**config.mk**
```make
export PLATFORM = asap7
export DESIGN_NAME = mai_kick_addr_gen
export DESIGN_NICKNAME = d
export VERILOG_FILES = /design/src/rtl/mai_kick_addr_gen.sv
export SDC_FILE = /design/constraint.sdc
export NUM_CORES = 1
export LEC_CHECK = 0
export ABC_CLOCK_PERIOD_IN_PS = 595
export BUFFER_PORTS_ARGS = -buffer_cell BUFx4_ASAP7_75t_R
export CAP_MARGIN = 20
export CORE_MARGIN = 1
export CORE_UTILIZATION = 38
export CORNER = TC
export CTS_BUF_LIST = BUFx2_ASAP7_75t_R BUFx4_ASAP7_75t_R BUFx8_ASAP7_75t_R
export DETAILED_ROUTE_END_ITERATION = 8
export HOLD_SLACK_MARGIN = 8.0
export PLACE_DENSITY_LB_ADDON = 0.05
export SETUP_SLACK_MARGIN = 50.0
export SYNTH_ARGS = -nofsm -noshare
export SYNTH_HDL_FRONTEND = slang
export SYNTH_SLANG_ARGS = --single-unit
```
**constraint.sdc**
```tcl
# times in ps, capacitances in fF
create_clock -name vga_clk -period 595 [get_ports vga_clk]
set_input_delay 29.75 -clock vga_clk [delete_from_list [all_inputs] [get_ports vga_clk]]
set_output_delay 29.75 -clock vga_clk [all_outputs]
set_load 10 [all_outputs]
```
**src/rtl/mai_kick_addr_gen.sv**
```systemverilog
// Mai kick sprite: beam hit test, ROM address generation and
// vsync-paced kick animation sequencer with horizontal flip.
module mai_kick_addr_gen #(
  parameter int SPR_W      = 64,
  parameter int SPR_H      = 96,
  parameter int NUM_FRAMES = 4,
  parameter int HOLD_TICKS = 6,
  parameter int COOL_TICKS = 10,
  localparam int FW = (NUM_FRAMES > 1) ? $clog2(NUM_FRAMES) : 1,
  localparam int CMAX = (HOLD_TICKS > COOL_TICKS) ? HOLD_TICKS : COOL_TICKS,
  localparam int CW = $clog2(CMAX + 1)
) (
  input  logic          vga_clk,
  input  logic          reset_n,
  input  logic [9:0]    draw_x,
  input  logic [9:0]    draw_y,
  input  logic          blank,
  input  logic          vs,
  input  logic [9:0]    sprite_x,
  input  logic [9:0]    sprite_y,
  input  logic          flip,
  input  logic          kick_req,
  output logic [15:0]   rom_address,
  output logic          sprite_on,
  output logic          sprite_on_q,
  output logic [FW-1:0] frame_idx,
  output logic          busy
);

  typedef enum logic [1:0] {
    IDLE,
    PLAY,
    COOL
  } state_t;

  state_t        state_q;
  logic [CW-1:0] cnt_q;
  logic [FW-1:0] frame_q;
  logic          busy_q;
  logic          vs_q;
  logic          tick;

  assign tick = vs_q & ~vs;

  always_ff @(posedge vga_clk or negedge reset_n) begin
    if (!reset_n) begin
      state_q <= IDLE;
      cnt_q   <= '0;
      frame_q <= '0;
      busy_q  <= 1'b0;
      vs_q    <= 1'b1;
    end else begin
      vs_q <= vs;
      unique case (state_q)
        IDLE: begin
          frame_q <= '0;
          cnt_q   <= '0;
          if (kick_req) begin
            state_q <= PLAY;
            busy_q  <= 1'b1;
          end
        end
        PLAY: begin
          if (tick) begin
            if (cnt_q == CW'(HOLD_TICKS - 1)) begin
              cnt_q <= '0;
              if (frame_q < FW'(NUM_FRAMES - 1)) begin
                frame_q <= frame_q + 1'b1;
              end else begin
                frame_q <= '0;
                state_q <= COOL;
              end
            end else begin
              cnt_q <= cnt_q + 1'b1;
            end
          end
        end
        COOL: begin
          if (tick) begin
            if (cnt_q == CW'(COOL_TICKS - 1)) begin
              cnt_q   <= '0;
              state_q <= IDLE;
              busy_q  <= 1'b0;
            end else begin
              cnt_q <= cnt_q + 1'b1;
            end
          end
        end
        default: begin
          state_q <= IDLE;
          busy_q  <= 1'b0;
        end
      endcase
    end
  end

  // 11-bit differences so a box past column 1023 clips instead of wrapping
  logic [10:0] dx;
  logic [10:0] dy;
  logic [10:0] col;
  logic        hit;
  logic [15:0] addr;

  logic [15:0] rom_address_d;
  logic        on_d;
  logic [15:0] rom_address_q;
  logic        on_q;
  logic        on_dly_q;

  always_comb begin
    dx  = {1'b0, draw_x} - {1'b0, sprite_x};
    dy  = {1'b0, draw_y} - {1'b0, sprite_y};
    hit = blank
        && (draw_x >= sprite_x) && (dx < 11'(SPR_W))
        && (draw_y >= sprite_y) && (dy < 11'(SPR_H));
    col = flip ? (11'(SPR_W - 1) - dx) : dx;
    addr = 16'(frame_q) * 16'(SPR_W * SPR_H)
         + 16'(dy) * 16'(SPR_W)
         + 16'(col);
    rom_address_d = hit ? addr : 16'd0;
    on_d = hit;
  end

  always_ff @(posedge vga_clk or negedge reset_n) begin
    if (!reset_n) begin
      rom_address_q <= '0;
      on_q          <= 1'b0;
      on_dly_q      <= 1'b0;
    end else begin
      rom_address_q <= rom_address_d;
      on_q          <= on_d;
      on_dly_q      <= on_q;
    end
  end

  assign rom_address = rom_address_q;
  assign sprite_on   = on_q;
  assign sprite_on_q = on_dly_q;
  assign frame_idx   = frame_q;
  assign busy        = busy_q;

endmodule

```
-- Yosys cells after proc, flatten, opt, wreduce, memory -nomap -nowiden
Index checks and enable logic that the tools add are counted.
- reductions and logical operators: 11
- multipliers: 1
- add/sub/neg operators: 7
- bitwise logic cells: 3
- $lt $le $gt $ge: 5
- multiplexer cells: 22
- equal/unequal tests: 10
- operators with widths (operator ; count):
    less-than comparator 11 x 7 -> 1 bit (second input constant) ; 2
    subtractor 10 x 10 -> 11 bit ; 2
    >= comparator 10 bit ; 2
    two-way mux 2 bit ; 9
    adder 15 x 16 -> 16 bit ; 1
    adder 16 x 11 -> 16 bit ; 1
    two-way mux 16 bit ; 1
    two-way mux 4 bit ; 4
    inequality test 2 bit (second input constant) ; 6
    one-hot mux 4 bit (3 select lines) ; 1
    two-way mux 11 bit ; 1
    subtractor 6 x 11 -> 11 bit (first input constant) ; 1
    one-hot mux 2 bit (3 select lines) ; 1
    AND reduction 3 bit ; 2
    AND reduction 6 bit ; 1
    adder 4 x 1 -> 4 bit (second input constant) ; 1
    == test 4 x 3 -> 1 bit (second input constant) ; 1
    == test 4 bit (second input constant) ; 1
    logical AND 1 bit ; 4
    multiplier 2 x 2 -> 4 bit (second input constant) ; 1
    one-hot mux 2 bit (2 select lines) ; 1
    AND reduction 4 bit ; 1
    two-way mux 1 bit ; 3
    one-hot mux 1 bit (3 select lines) ; 1
    other kinds (9) ; 10
- register bits: 28
- input port bits: 46
- output and inout port bits: 21
- word-level logic and storage cells: 67

-- Logic depth before layout (Yosys ltp)
Gate-level depths: netlist of the first run.
- depth in word-level cells: 6
- mapped depth: 19

-- Worst setup path after synthesis of the first run
OpenSTA, ideal clock, no wires.
- path type: input port to flip-flop
- from: in sprite_x[0]
- to: reg rom_address_q[13], in the netlist rom_address[13]
- arrival time: 500.3 ps
- setup time: 19.9 ps
- path buffers: 0
- stages: 17
- slack: 74.8 ps
- path through: INVx1 OR2x2 FAx1 AO221x1 AO31x2 AND3x1 OR2x2 AND2x2 XNOR2x2 FAx1 FAx1 AOI221x1 NAND3x1 AO21x2 AO221x1 AO31x2 AND3x2
- word-level cells in the longest chain between the ends: 6
- ends and longest elaborated chain (what ; line ; text):
    start, declared ; 19 ; input logic [9:0] sprite_x,
    parallel branches: the longest is 5 deep, another holds adder 16 x 11 -> 16 bit ; - ;
    two-way mux 16 bit (*) ; 120 ; rom_address_d = hit ? addr : 16'd0;
    net rom_address_d[13] ; 104 ; logic [15:0] rom_address_d;
    end signal, assigned ; 130 ; rom_address_q <= rom_address_d;
    end, declared ; 106 ; logic [15:0] rom_address_q;
Mark *: on every way through the listed nets, which the timed path passes.
A chain may end at the register's enable or synchronous reset.

-- Final worst setup path of the first run
Ends and elaborated chain as after synthesis.

==> summary.md, run 1 <==
| Metric | Value |
|---|---|
| Outcome | finished, final reports clean |
| CTS tree | built |
| Hold EP | state_q[0] |
| Diodes inserted | 0 |
| Die area | 153.4 um^2 |
| Initial Util | 0.3874 |
| Top_reg_cell synth | DFFASRHQNx1 |
| Hold_sp | kick_req |
| Fmax | 1959 MHz |
| Final hold viol count | 0 |
| # IOs | 67 |
| R2R setup slack | 302 ps |
| Max Slew Vio Count | 0 |
| Clock Latency Late Sink | 54 ps |
| Syn Inst Count | 318 |
| Iter 0 DRT Violations | 79 |
| GPL Wtd Cong | 0.5274 |
| Mapped Area | 41.00 um^2 |
| Register area share after synthesis | 0.2496 |
| Max-slew headroom | 0.6295 |
| Fraction of layout cells with a size suffix above 1 | 0.4420 |
| Num CTS Buffers | 3 |
| M4 routed WL | 52 um |
| Vias in the first global route | 2962 |
| WS Path Type | in -> reg |
| Crit path max fanout | 5 |
| FILL cells | 600 |
| Hold Path Stages | 3 |
| Core box area | 105.8 um^2 |
| M2 wire length | 307 um |
| WP data required | 633 ps |
| # DRC | 0 |
| DRT Wirelength | 738 um |
| Clock Tree Root | BUFx2 |
| Vias per Instance | 5.922 |
| Max Cap Viol | 0 |
| Drt first pass iters | 3 |
| Die width | 12.39 um |
| Routed wl M3 | 348 um |
| Final setup viols | 0 |
| Layout area overhead | 24.96% |
| FF-to-FF End | rom_address[13] |
| Worst r2r src | frame_idx[1] |
| Worst-path clk slew | 50 ps |
| Setup TNS | 0 ps |
| Die Y | 12.39 um |
| Synthesized area per cell | 0.1289 um^2 |
| Pin count of the biggest net entering global routing | 28 |
| First-pass GRT wire length | 1275 um |
| Yosys Warn Count | 1 |
| Tcrit/Tclk final | 0.8578 |
| Wire length per cell | 1.506 um |
| Post-detail-place hpwl | 630.4 um |
| Measured slew at the worst slew-check pin | 118.6 ps |
| Hold WS | 12.98 ps |
| Site row count | 38 |
| RSZ-0062 raised after global routing | no |
| Final ANT Viol Nets | 0 |
| # clock sinks | 27 |
| CP arrival | 548 ps |
| Unique masters post-synth | 41 |
| GRT Total Usage | 0.06197 |
| H-tree levels | 1 |
| Fraction of synthesis flops using an asynchronous set or reset pin | 1.000 |
| Worst Reg2Reg Path Length in Cells | 6 |
| Worst setup SP type | input port |
| Crit end category | flop |
| Nets@finish | 471 |
| CTS Buffer Depth | 2 |
| GRT overflow | 0 |
| Worst Hold Class | in -> reg |
| Register bit total from synthesis | 27 |
| Final Critical Period | 510.4 ps |
| DR vias | 2902 |
| Leakage power | 0.03763 uW |
| Peak VDD IR | 2.430 mV |
| Final Skew | 6.635 ps |
| Port Buffer Count | 65 |
| P per Cell Area | 4826 nW/um^2 |
flip-flops by register name, indices dropped and copies added (netlist names):
name / count
busy: 1
cnt_q: 4
frame_idx: 2
rom_address: 15
sprite_on: 1
sprite_on_q: 1
state_q: 2
vs_q: 1
cells by family (layout without fill, tap and decap cells):
kind of cell,Yosys count,in the layout,share of synthesized area
buffers and inverters,79,149,0.09637
XOR/XNOR,37,37,0.1454
flip-flops,27,27,0.2496
AND/OR/NAND/NOR,79,79,0.1782
other,2,28,0.002134
AO/OA/AOI/OAI,72,72,0.2400
adder cells (fa/ha/maj),22,22,0.08819
per-stage QoR:
stage | area [um^2] | setup slack, ps | instances | utilization | total power (uW)
after detailed placement | 50.53 | 25.57 | 481 | 0.4775 | 224.9
after floorplan | 42.14 | 74.77 | 344 | - | 200.0
final | 51.23 | 84.62 | 490 | 0.4842 | 247.3
after global placement | 50.53 | 30.02 | 481 | 0.4775 | 224.4
after CTS | 51.23 | 83.16 | 490 | 0.4842 | 249.3
after global routing | 51.23 | 63.28 | 490 | 0.4842 | 259.7
metal layers:
layer / GRT usage / vias to the layer above / share of wire
M5: 0.01796 / 0 / 0.041
M4: 0.01684 / 32 / 0.070
M6: 0 / 0 / 0
M2: 0.1428 / 1558 / 0.42
M7: 0 / - / 0
M1: - / 1186 / -
M3: 0.1252 / 126 / 0.47
synthesized netlist by cell type, types with 3 or more instances:
master,n,share of area
AOI211x1,3,0.013
NAND2x1,14,0.030
XOR2x2,9,0.035
BUFx2,5,0.0089
XNOR2x2,26,0.10
OR4x1,5,0.012
OAI21x1,4,0.011
OA31x2,4,0.021
AND2x2,16,0.034
AOI21x1,7,0.020
OA21x2,12,0.030
AND3x1,15,0.032
OR2x2,5,0.011
INVx1,70,0.075
AO221x1,6,0.021
BUFx6f,3,0.011
NOR2x1,7,0.015
AO21x1,12,0.026
AO31x2,6,0.034
DFFASRHQNx1,27,0.25
OA211x2,8,0.023
FAx1,10,0.050
MAJx2,12,0.038
OR3x1,9,0.019
where the power goes:
group / switching (uW) / internal (uW)
sequential: 11.6 / 43.9
combinational: 84.0 / 83.2
clock: 17.9 / 6.54
total: 114 / 134
what timing repair did:
action	4_1_cts	5_1_grt
gates resized for setup	0	0
hold endpoints to repair	28	0
setup buffers	0	0
hold buffers	5	0
placed cells by master (no fill, tap or decap), types with 14 or more instances in the layout:
master       count
XNOR2x2         26
AND2x2          16
TIEHIx1         27
BUFx4           65
DFFASRHQNx1     27
NAND2x1         14
AND3x1          15
INVx1           70
worst max-delay path by stage:
stage / from / cells past startpoint / to / slack [ps]
2_1_floorplan: sprite_x[0] / 17 / rom_address[13] / 75
3_3_place_gp: sprite_x[0] / 18 / rom_address[13] / 30
3_5_place_dp: sprite_x[0] / 18 / rom_address[13] / 26
4_1_cts: sprite_x[0] / 18 / rom_address[13] / 83
5_1_grt: sprite_x[0] / 18 / rom_address[13] / 63
6_report: sprite_x[0] / 18 / rom_address[13] / 85
critical path: stages:
cell	delay [ps]
BUFx4	21
INVx1	14
OR2x2	28
FAx1	30
AO221x1	35
AO31x2	31
AND3x1	33
OR2x2	25
AND2x2	21
XNOR2x2	25
FAx1	35
FAx1	46
AOI221x1	29
NAND3x1	31
AO31x2	31
AO221x1	32
AO31x2	22
AND3x2	27
final cells by class:
type | instances | area, um^2 | share of cell area
clock inverters | 1 | 0.1166 | 0.002277
flip-flops and latches | 27 | 10.24 | 0.1998
inverters | 70 | 3.062 | 0.05976
well taps | 76 | 2.216 | 0.04326
clock buffers | 3 | 0.2187 | 0.004269
tie cells | 28 | 1.225 | 0.02390
multi-input cells | 210 | 26.73 | 0.5216
repair buffers | 75 | 7.436 | 0.1451
No activity file was read; power rests on OpenSTA's default activity.
==> inputs of run 2 (changes only) <==
--- a/config.mk
+++ b/config.mk
@@ -8,6 +8,7 @@
 export ABC_CLOCK_PERIOD_IN_PS = 595
 export BUFFER_PORTS_ARGS = -buffer_cell BUFx4_ASAP7_75t_R
 export CAP_MARGIN = 20
+export CORE_ASPECT_RATIO = 0.6
 export CORE_MARGIN = 1
 export CORE_UTILIZATION = 38
 export CORNER = TC
==> run 2 against run 1 <==
Clock skew decreased by 2.9 ps. Worst hold slack worse by 1.1 ps. Utilization increased by 1.7 points. Cell count did not move. Die area grew 0.88%. Sequential power up 0.7%. Power increased by 4.0%. Count of clock-buffer cells in the layout did not move. Flip-flop and latch count unchanged. Non-clock buffer count grew 18. Fmax shrank 0.49%. Design area grew 2.2%. Critical endpoint unchanged.
==> summary.md, run 2 (synthesis gave the netlist of run 1 again) <==
| Metric | Value |
|---|---|
| Iter 0 DRT Violations | 76 (-3.8%) |
| Final setup viols | 0 (unchanged) |
| Worst-path clk slew | 31 ps (-18 ps) |
| GPL Wtd Cong | 0.5660 (+7.3%) |
| CTS tree | built |
| Die Y | 10.05 um (-19%) |
| Leading cell type in the layout, fill and taps excluded | INVx1 |
| Max Slew Vio Count | 0 (unchanged) |
| Nets@finish | 489 (+3.8%) |
| First-pass GRT wire length | 1332 um (+4.5%) |
| Switch share | 0.4531 (-0.006170) |
| Final Skew | 3.773 ps (-2.862 ps) |
| RSZ-0062 raised after global routing | no |
| Num CTS Buffers | 3 (unchanged) |
| Wire length per cell | 1.653 um (+9.8%) |
| Diodes inserted | 0 (unchanged) |
| Flop pwr share | 0.217 (-0.008) |
| Number of gates resized after CTS | 0 (unchanged) |
| Vias in the first global route | 2787 (-5.9%) |
| Worst Hold Class | in -> reg |
| Die width | 15.41 um (+24%) |
| CP arrival | 553 ps (+5 ps) |
| DR vias | 3040 (+4.8%) |
| P per Cell Area | 4910 nW/um^2 (+1.7%) |
| Peak VDD IR | 1.103 mV (-55%) |
| Initial Util | 0.3926 (+0.005138) |
| # clock sinks | 27 (unchanged) |
| Most frequent cells in the layout | 70 x INVx1, 68 x BUFx4, 27 x DFFASRHQNx1, 27 x TIEHIx1, 26 x XNOR2x2 |
| Post-detail-place hpwl | 689.6 um (+9.4%) |
| Site row count | 29 (-24%) |
| Final ANT Viol Nets | 0 (unchanged) |
| # DRC | 0 (unchanged) |
| Clock Latency Late Sink | 56 ps (+2 ps) |
| Flip-flop and latch area | 10.24 um^2 (unchanged) |
| Switch Pwr | 116.5 uW (+2.6%) |
| Tot Pwr | 257.2 uW (+4.0%) |
| Outcome | finished, final reports clean |
| Max FFs per register | 15 (unchanged) |
| Vias per Instance | 6.204 (+4.8%) |
| Clock Tree Root | BUFx4 |
| Crit end category | flop |
| Final Critical Period | 512.9 ps (+2.521 ps) |
| Layout area overhead | 27.77% |
| WS Path Type | in -> reg |
| Max-slew headroom | 0.6141 (-0.01537) |
| # IOs | 67 (unchanged) |
| Setup Slack @ Placement | -45.54 ps (-71.11 ps) |
| Fmax | 1950 MHz (-0.49%) |
| Max Cap Viol | 0 (unchanged) |
| Area of the multi-input gates | 26.73 um^2 (unchanged) |
| Crit path max fanout | 5 (unchanged) |
| Final hold viol count | 0 (unchanged) |
| FILL cells | 593 (-1.2%) |
| Comb pwr share | 0.672 (-0.004) |
| H-tree levels | 1 (unchanged) |
| Crit-path slowest cell | FAx1 |
| Fraction of layout cells with a size suffix above 1 | 0.4653 (+0.02325) |
| GRT Total Usage | 0.06530 (+0.003331) |
| Setup WS post-layout | 82.10 ps (-2.521 ps) |
| WP data required | 635 ps (+2 ps) |
| Leakage power | 0.03982 uW (+5.8%) |
| Drt first pass iters | 2 (-1) |
| DRT Wirelength | 810 um (+9.8%) |
| Critical path cell sequence | BUFx4 -> INVx1 -> OR2x2 -> FAx1 -> AO221x1 -> AO31x2 -> AND3x1 -> OR2x2 -> AND2x2 -> XNOR2x2 -> FAx1 -> FAx1 -> AOI221x1 -> NAND3x1 -> AO31x2 -> AO221x1 -> AO31x2 -> AND3x2 |
| Worst path max stage delay | 48 ps (+2 ps) |
| Port Buffer Count | 65 (unchanged) |
| CTS Buffer Depth | 2 (unchanged) |
| Worst setup SP type | input port |
| Tcrit/Tclk final | 0.8620 (+0.004237) |
| GRT overflow | 0 (unchanged) |
| Combined buffer and inverter count along the critical path | 2 (unchanged) |
| Die area | 154.8 um^2 (+0.88%) |
| Pin count of the biggest net entering global routing | 28 (unchanged) |
| Part of the power in the clock network | 0.111 (+0.012) |
| Measured slew at the worst slew-check pin | 123.5 ps (+4.917 ps) |
| Internal power | 140.6 uW (+5.2%) |
| Core box area | 104.4 um^2 (-1.3%) |
| Hold WS | 11.90 ps (-1.080 ps) |
| Largest delay share family, worst path | compound AO/OA/AOI/OAI gates |
-- run 2: cell types whose count changed in the layout (fill, tap and decap cells not counted) --
cell | previous run | this run
BUFx4 | 65 | 68
BUFx2 | 8 | 4
BUFx3 | 5 | 24
-- run 2: worst paths after layout --
check	startpoint	cells after the start	slack, ps	to
hold / removal	vs	3	12	vs_q
max in group asynchronous	reset_n	3	514	vs_q
setup / recovery	sprite_x[0]	18	82	rom_address[13]
setup reg to reg	state_q[0]	6	301	cnt_q[3]
min in group asynchronous	reset_n	3	22	sprite_on_q
hold reg to reg	sprite_on	1	51	sprite_on_q
-- run 2: layer usage --
layer | track usage | wire (um)
M5 | 0.01375 | 25
M7 | 0 | 0
M4 | 0.02154 | 66
M3 | 0.1030 | 329
M6 | 0 | 0
M2 | 0.1809 | 388
-- run 2: timing repair --
item / CTS / global route
setup buffers: 2 / 0
setup endpoints to repair: 5 / 0
hold buffers: 4 / 0
endpoints found under the hold margin: 28 / 0
-- run 2: power by group through the flow --
stage	clock network, uW	logic [uW]	registers, uW
after floorplan	0	149	51.1
after global placement	0	171	56.8
after detailed placement	0	171	57.0
after CTS	29.3	173	55.7
after global routing	30.8	181	56.7
final	28.5	173	55.9
-- run 2: area by class of cell --
type | instances | area share
Sequential cell | 27 | 0.1954
Clock buffer | 3 | 0.005845
Tap cell | 58 | 0.03229
Tie cell | 28 | 0.02338
Inverter | 70 | 0.05845
Multi-Input combinational cell | 210 | 0.5102
Clock inverter | 1 | 0.002227
Timing Repair Buffer | 93 | 0.1723
-- run 2: worst register-to-register path, delay by kind of cell (launching register included) --
| kind | cells | stage delay [ps] |
|---|---|---|
| simple gates | 3 | 84 |
| buf+inv | 1 | 49 |
| compound gates | 2 | 61 |
| flops | 1 | 84 |
-- run 2: per-stage QoR --
stage,utilization,cells,setup TNS [ps],cell area (um^2)
3_5_place_dp,0.4931,480,-173.1,51.50
2_1_floorplan,-,344,0,42.14
6_report,0.5016,490,0,52.39
5_1_grt,0.5016,490,0,52.39
4_1_cts,0.5016,490,0,52.39
3_3_place_gp,0.4931,480,-101.9,51.50
==> inputs of run 3 (changes only) <==
--- a/config.mk
+++ b/config.mk
@@ -9,7 +9,7 @@
 export BUFFER_PORTS_ARGS = -buffer_cell BUFx4_ASAP7_75t_R
 export CAP_MARGIN = 20
 export CORE_ASPECT_RATIO = 0.6
-export CORE_MARGIN = 1
+export CORE_MARGIN = 1.2
 export CORE_UTILIZATION = 38
 export CORNER = TC
 export CTS_BUF_LIST = BUFx2_ASAP7_75t_R BUFx4_ASAP7_75t_R BUFx8_ASAP7_75t_R
==> run 3 against run 2 <==
Critical path depth stayed put. Highest routed layer unchanged. Power hardly changed. Largest cell class unchanged. Utilization stayed put. Clock skew is 0.70 ps lower. Largest power group unchanged. Sequential share of layout area stayed put. Combinational power hardly changed. Wire length is 1.1% higher. Flip-flop and latch count stayed put. Clock power hardly changed. Register-to-register slack hardly changed. Fmax is 0.25% higher. Via count is 0.56% higher.
==> summary.md, run 3 (synthesis gave the netlist of run 1 again) <==
| Metric | Value |
|---|---|
| Worst Reg2Reg Path Length in Cells | 6 (unchanged) |
| Leading cell type in the layout, fill and taps excluded | INVx1 |
| Layout area overhead | 27.77% (unchanged) |
| RSZ-0062 raised after global routing | no |
| Crit path max fanout | 5 (unchanged) |
| DRT Wirelength | 819 um (+1.1%) |
| GPL Wtd Cong | 0.5701 (+0.72%) |
| # DRC | 0 (unchanged) |
| M4 routed WL | 73 um (+11%) |
| Hold Path Stages | 3 (unchanged) |
| Iter 0 DRT Violations | 51 (-33%) |
| Setup TNS | 0 ps (unchanged) |
| Fraction of layout cells with a size suffix above 1 | 0.4653 (unchanged) |
| Nets@finish | 489 (unchanged) |
| Number of gates resized after CTS | 0 (unchanged) |
| Worst setup SP type | input port |
| GRT overflow | 0 (unchanged) |
| Num CTS Buffers | 3 (unchanged) |
| Final ANT Viol Nets | 0 (unchanged) |
| DR vias | 3057 (+0.56%) |
| Site row count | 29 (unchanged) |
| WS Path Type | in -> reg |
| R2R setup slack | 301 ps (about the same) |
| Die width | 15.81 um (+2.6%) |
| Worst Hold Class | in -> reg |
| Setup WS post-layout | 83.36 ps (+1.265 ps) |
| GRT Total Usage | 0.06308 (-0.002218) |
| Worst r2r src | state_q[0] |
| Pin count of the biggest net entering global routing | 28 (unchanged) |
| Leakage power | 0.03982 uW (unchanged) |
| CTS tree | built |
| # clock sinks | 27 (unchanged) |
| Hold EP | vs_q |
| H-tree levels | 1 (unchanged) |
| Measured slew at the worst slew-check pin | 128.1 ps (+4.608 ps) |
| Max Slew Vio Count | 0 (unchanged) |
| Vias in the first global route | 2934 (+5.3%) |
| First-pass GRT wire length | 1362 um (+2.3%) |
| Initial Util | 0.3926 (unchanged) |
| Tcrit/Tclk final | 0.8599 (-0.002127) |
| Final Critical Period | 511.6 ps (-1.265 ps) |
| FF-to-FF End | cnt_q[3] |
| Outcome | finished, final reports clean |
| Max FFs per register | 15 (unchanged) |
| Max-slew headroom | 0.5997 (-0.01440) |
| Drt first pass iters | 3 (+1) |
| Die area | 165.1 um^2 (+6.7%) |
| CTS Buffer Depth | 2 (unchanged) |
| Post-detail-place hpwl | 698.8 um (+1.3%) |
| Core Util, Final | 0.5016 (unchanged) |
| Max Cap Viol | 0 (unchanged) |
| WP data required | 635 ps (about the same) |
| M2 wire length | 381 um (-1.8%) |
| Peak VDD IR | 1.297 mV (+18%) |
| Core box area | 104.4 um^2 (unchanged) |
| Routed wl M3 | 324 um (-1.5%) |
| Fmax | 1955 MHz (+0.25%) |
| Final Skew | 3.074 ps (-0.6987 ps) |
| Final hold viol count | 0 (unchanged) |
| Most frequent cells in the layout | 70 x INVx1, 68 x BUFx4, 27 x DFFASRHQNx1, 27 x TIEHIx1, 26 x XNOR2x2 |
| Die Y | 10.45 um (+4.0%) |
| CP arrival | 552 ps (about the same) |
| Final setup viols | 0 (unchanged) |
| Diodes inserted | 0 (unchanged) |
| Setup Slack @ Placement | -42.17 ps (+3.371 ps) |
| Hold_sp | vs |
| Vias per Instance | 6.239 (+0.56%) |
| Port Buffer Count | 65 (unchanged) |
| Worst-path clk slew | 30 ps (about the same) |
| Clock Tree Root | BUFx4 |
| Clock Latency Late Sink | 56 ps (about the same) |
| Crit end category | flop |
| P per Cell Area | 4906 nW/um^2 (about the same) |
| # IOs | 67 (unchanged) |
| Wire length per cell | 1.671 um (+1.1%) |
==> run 3: cell counts in the layout (fill, tap and decap cells not counted) <==
Identical to the previous run, type by type.
==> run 3: area by class of cell <==
cell class / instances / area (um^2)
fill: 575 / 52.05
tie: 28 / 1.225
clock inverter: 1 / 0.1166
multi-input combinational: 210 / 26.73
clock buffer: 3 / 0.3062
timing repair buffer: 93 / 9.025
tap: 58 / 1.691
inverter: 70 / 3.062
sequential: 27 / 10.24
==> run 3: critical path, stage by stage <==
cell and delay (ps):
BUFx4 20, INVx1 13, OR2x2 27, FAx1 28, AO221x1 35, AO31x2 31, AND3x1 33, OR2x2 26
AND2x2 21, XNOR2x2 25, FAx1 36, FAx1 49, AOI221x1 29, NAND3x1 31, AO21x2 34, AO221x1 31
AO31x2 23, AND3x2 27
==> run 3: per-stage QoR <==
stage | hold WS (ps) | cell area [um^2] | power [uW] | std cells
floorplan | 3.082 | 42.14 | 200.0 | 344
global placement | 43.08 | 51.50 | 227.9 | 480
detailed placement | 43.28 | 51.50 | 227.7 | 480
CTS | 10.26 | 52.39 | 258.0 | 490
global route | 9.958 | 52.39 | 268.7 | 490
finish | 12.51 | 52.39 | 257.0 | 490
==> run 3: worst max-delay path by stage <==
stage                      from              end  slack [ps]  depth (start not counted)
floorplan           sprite_x[0]  rom_address[13]          75                         17
global placement    sprite_x[3]  rom_address[12]         -32                         17
CTS                 sprite_x[0]  rom_address[13]          82                         18
global route        sprite_x[0]  rom_address[13]          60                         18
detailed placement  sprite_x[3]  rom_address[12]         -42                         17
finish              sprite_x[0]  rom_address[13]          83                         18
==> run 3: report_power, final <==
part           total (uW)  internal [uW]  leakage [uW]  switching, uW
combinational         173           86.0        0.0353           86.7
clock                28.7           10.5      0.000512           18.3
sequential           55.5           44.1       0.00400           11.4
total                 257            141        0.0398            116
==> run 3: timing repair <==
item | CTS | global route
endpoints found under the setup margin | 4 | 0
hold endpoints to repair | 28 | 0
hold buffers | 4 | 0
setup buffers | 2 | 0
==> run 3: per-layer routing <==
| metal | vias up | share of wire | global-route usage |
|---|---|---|---|
| M3 | 158 | 0.40 | 0.1026 |
| M4 | 35 | 0.089 | 0.02269 |
| M1 | 1223 | - | - |
| M6 | 0 | 0 | 0 |
| M5 | 0 | 0.048 | 0.01811 |
| M2 | 1641 | 0.47 | 0.1672 |
| M7 | - | 0 | 0 |
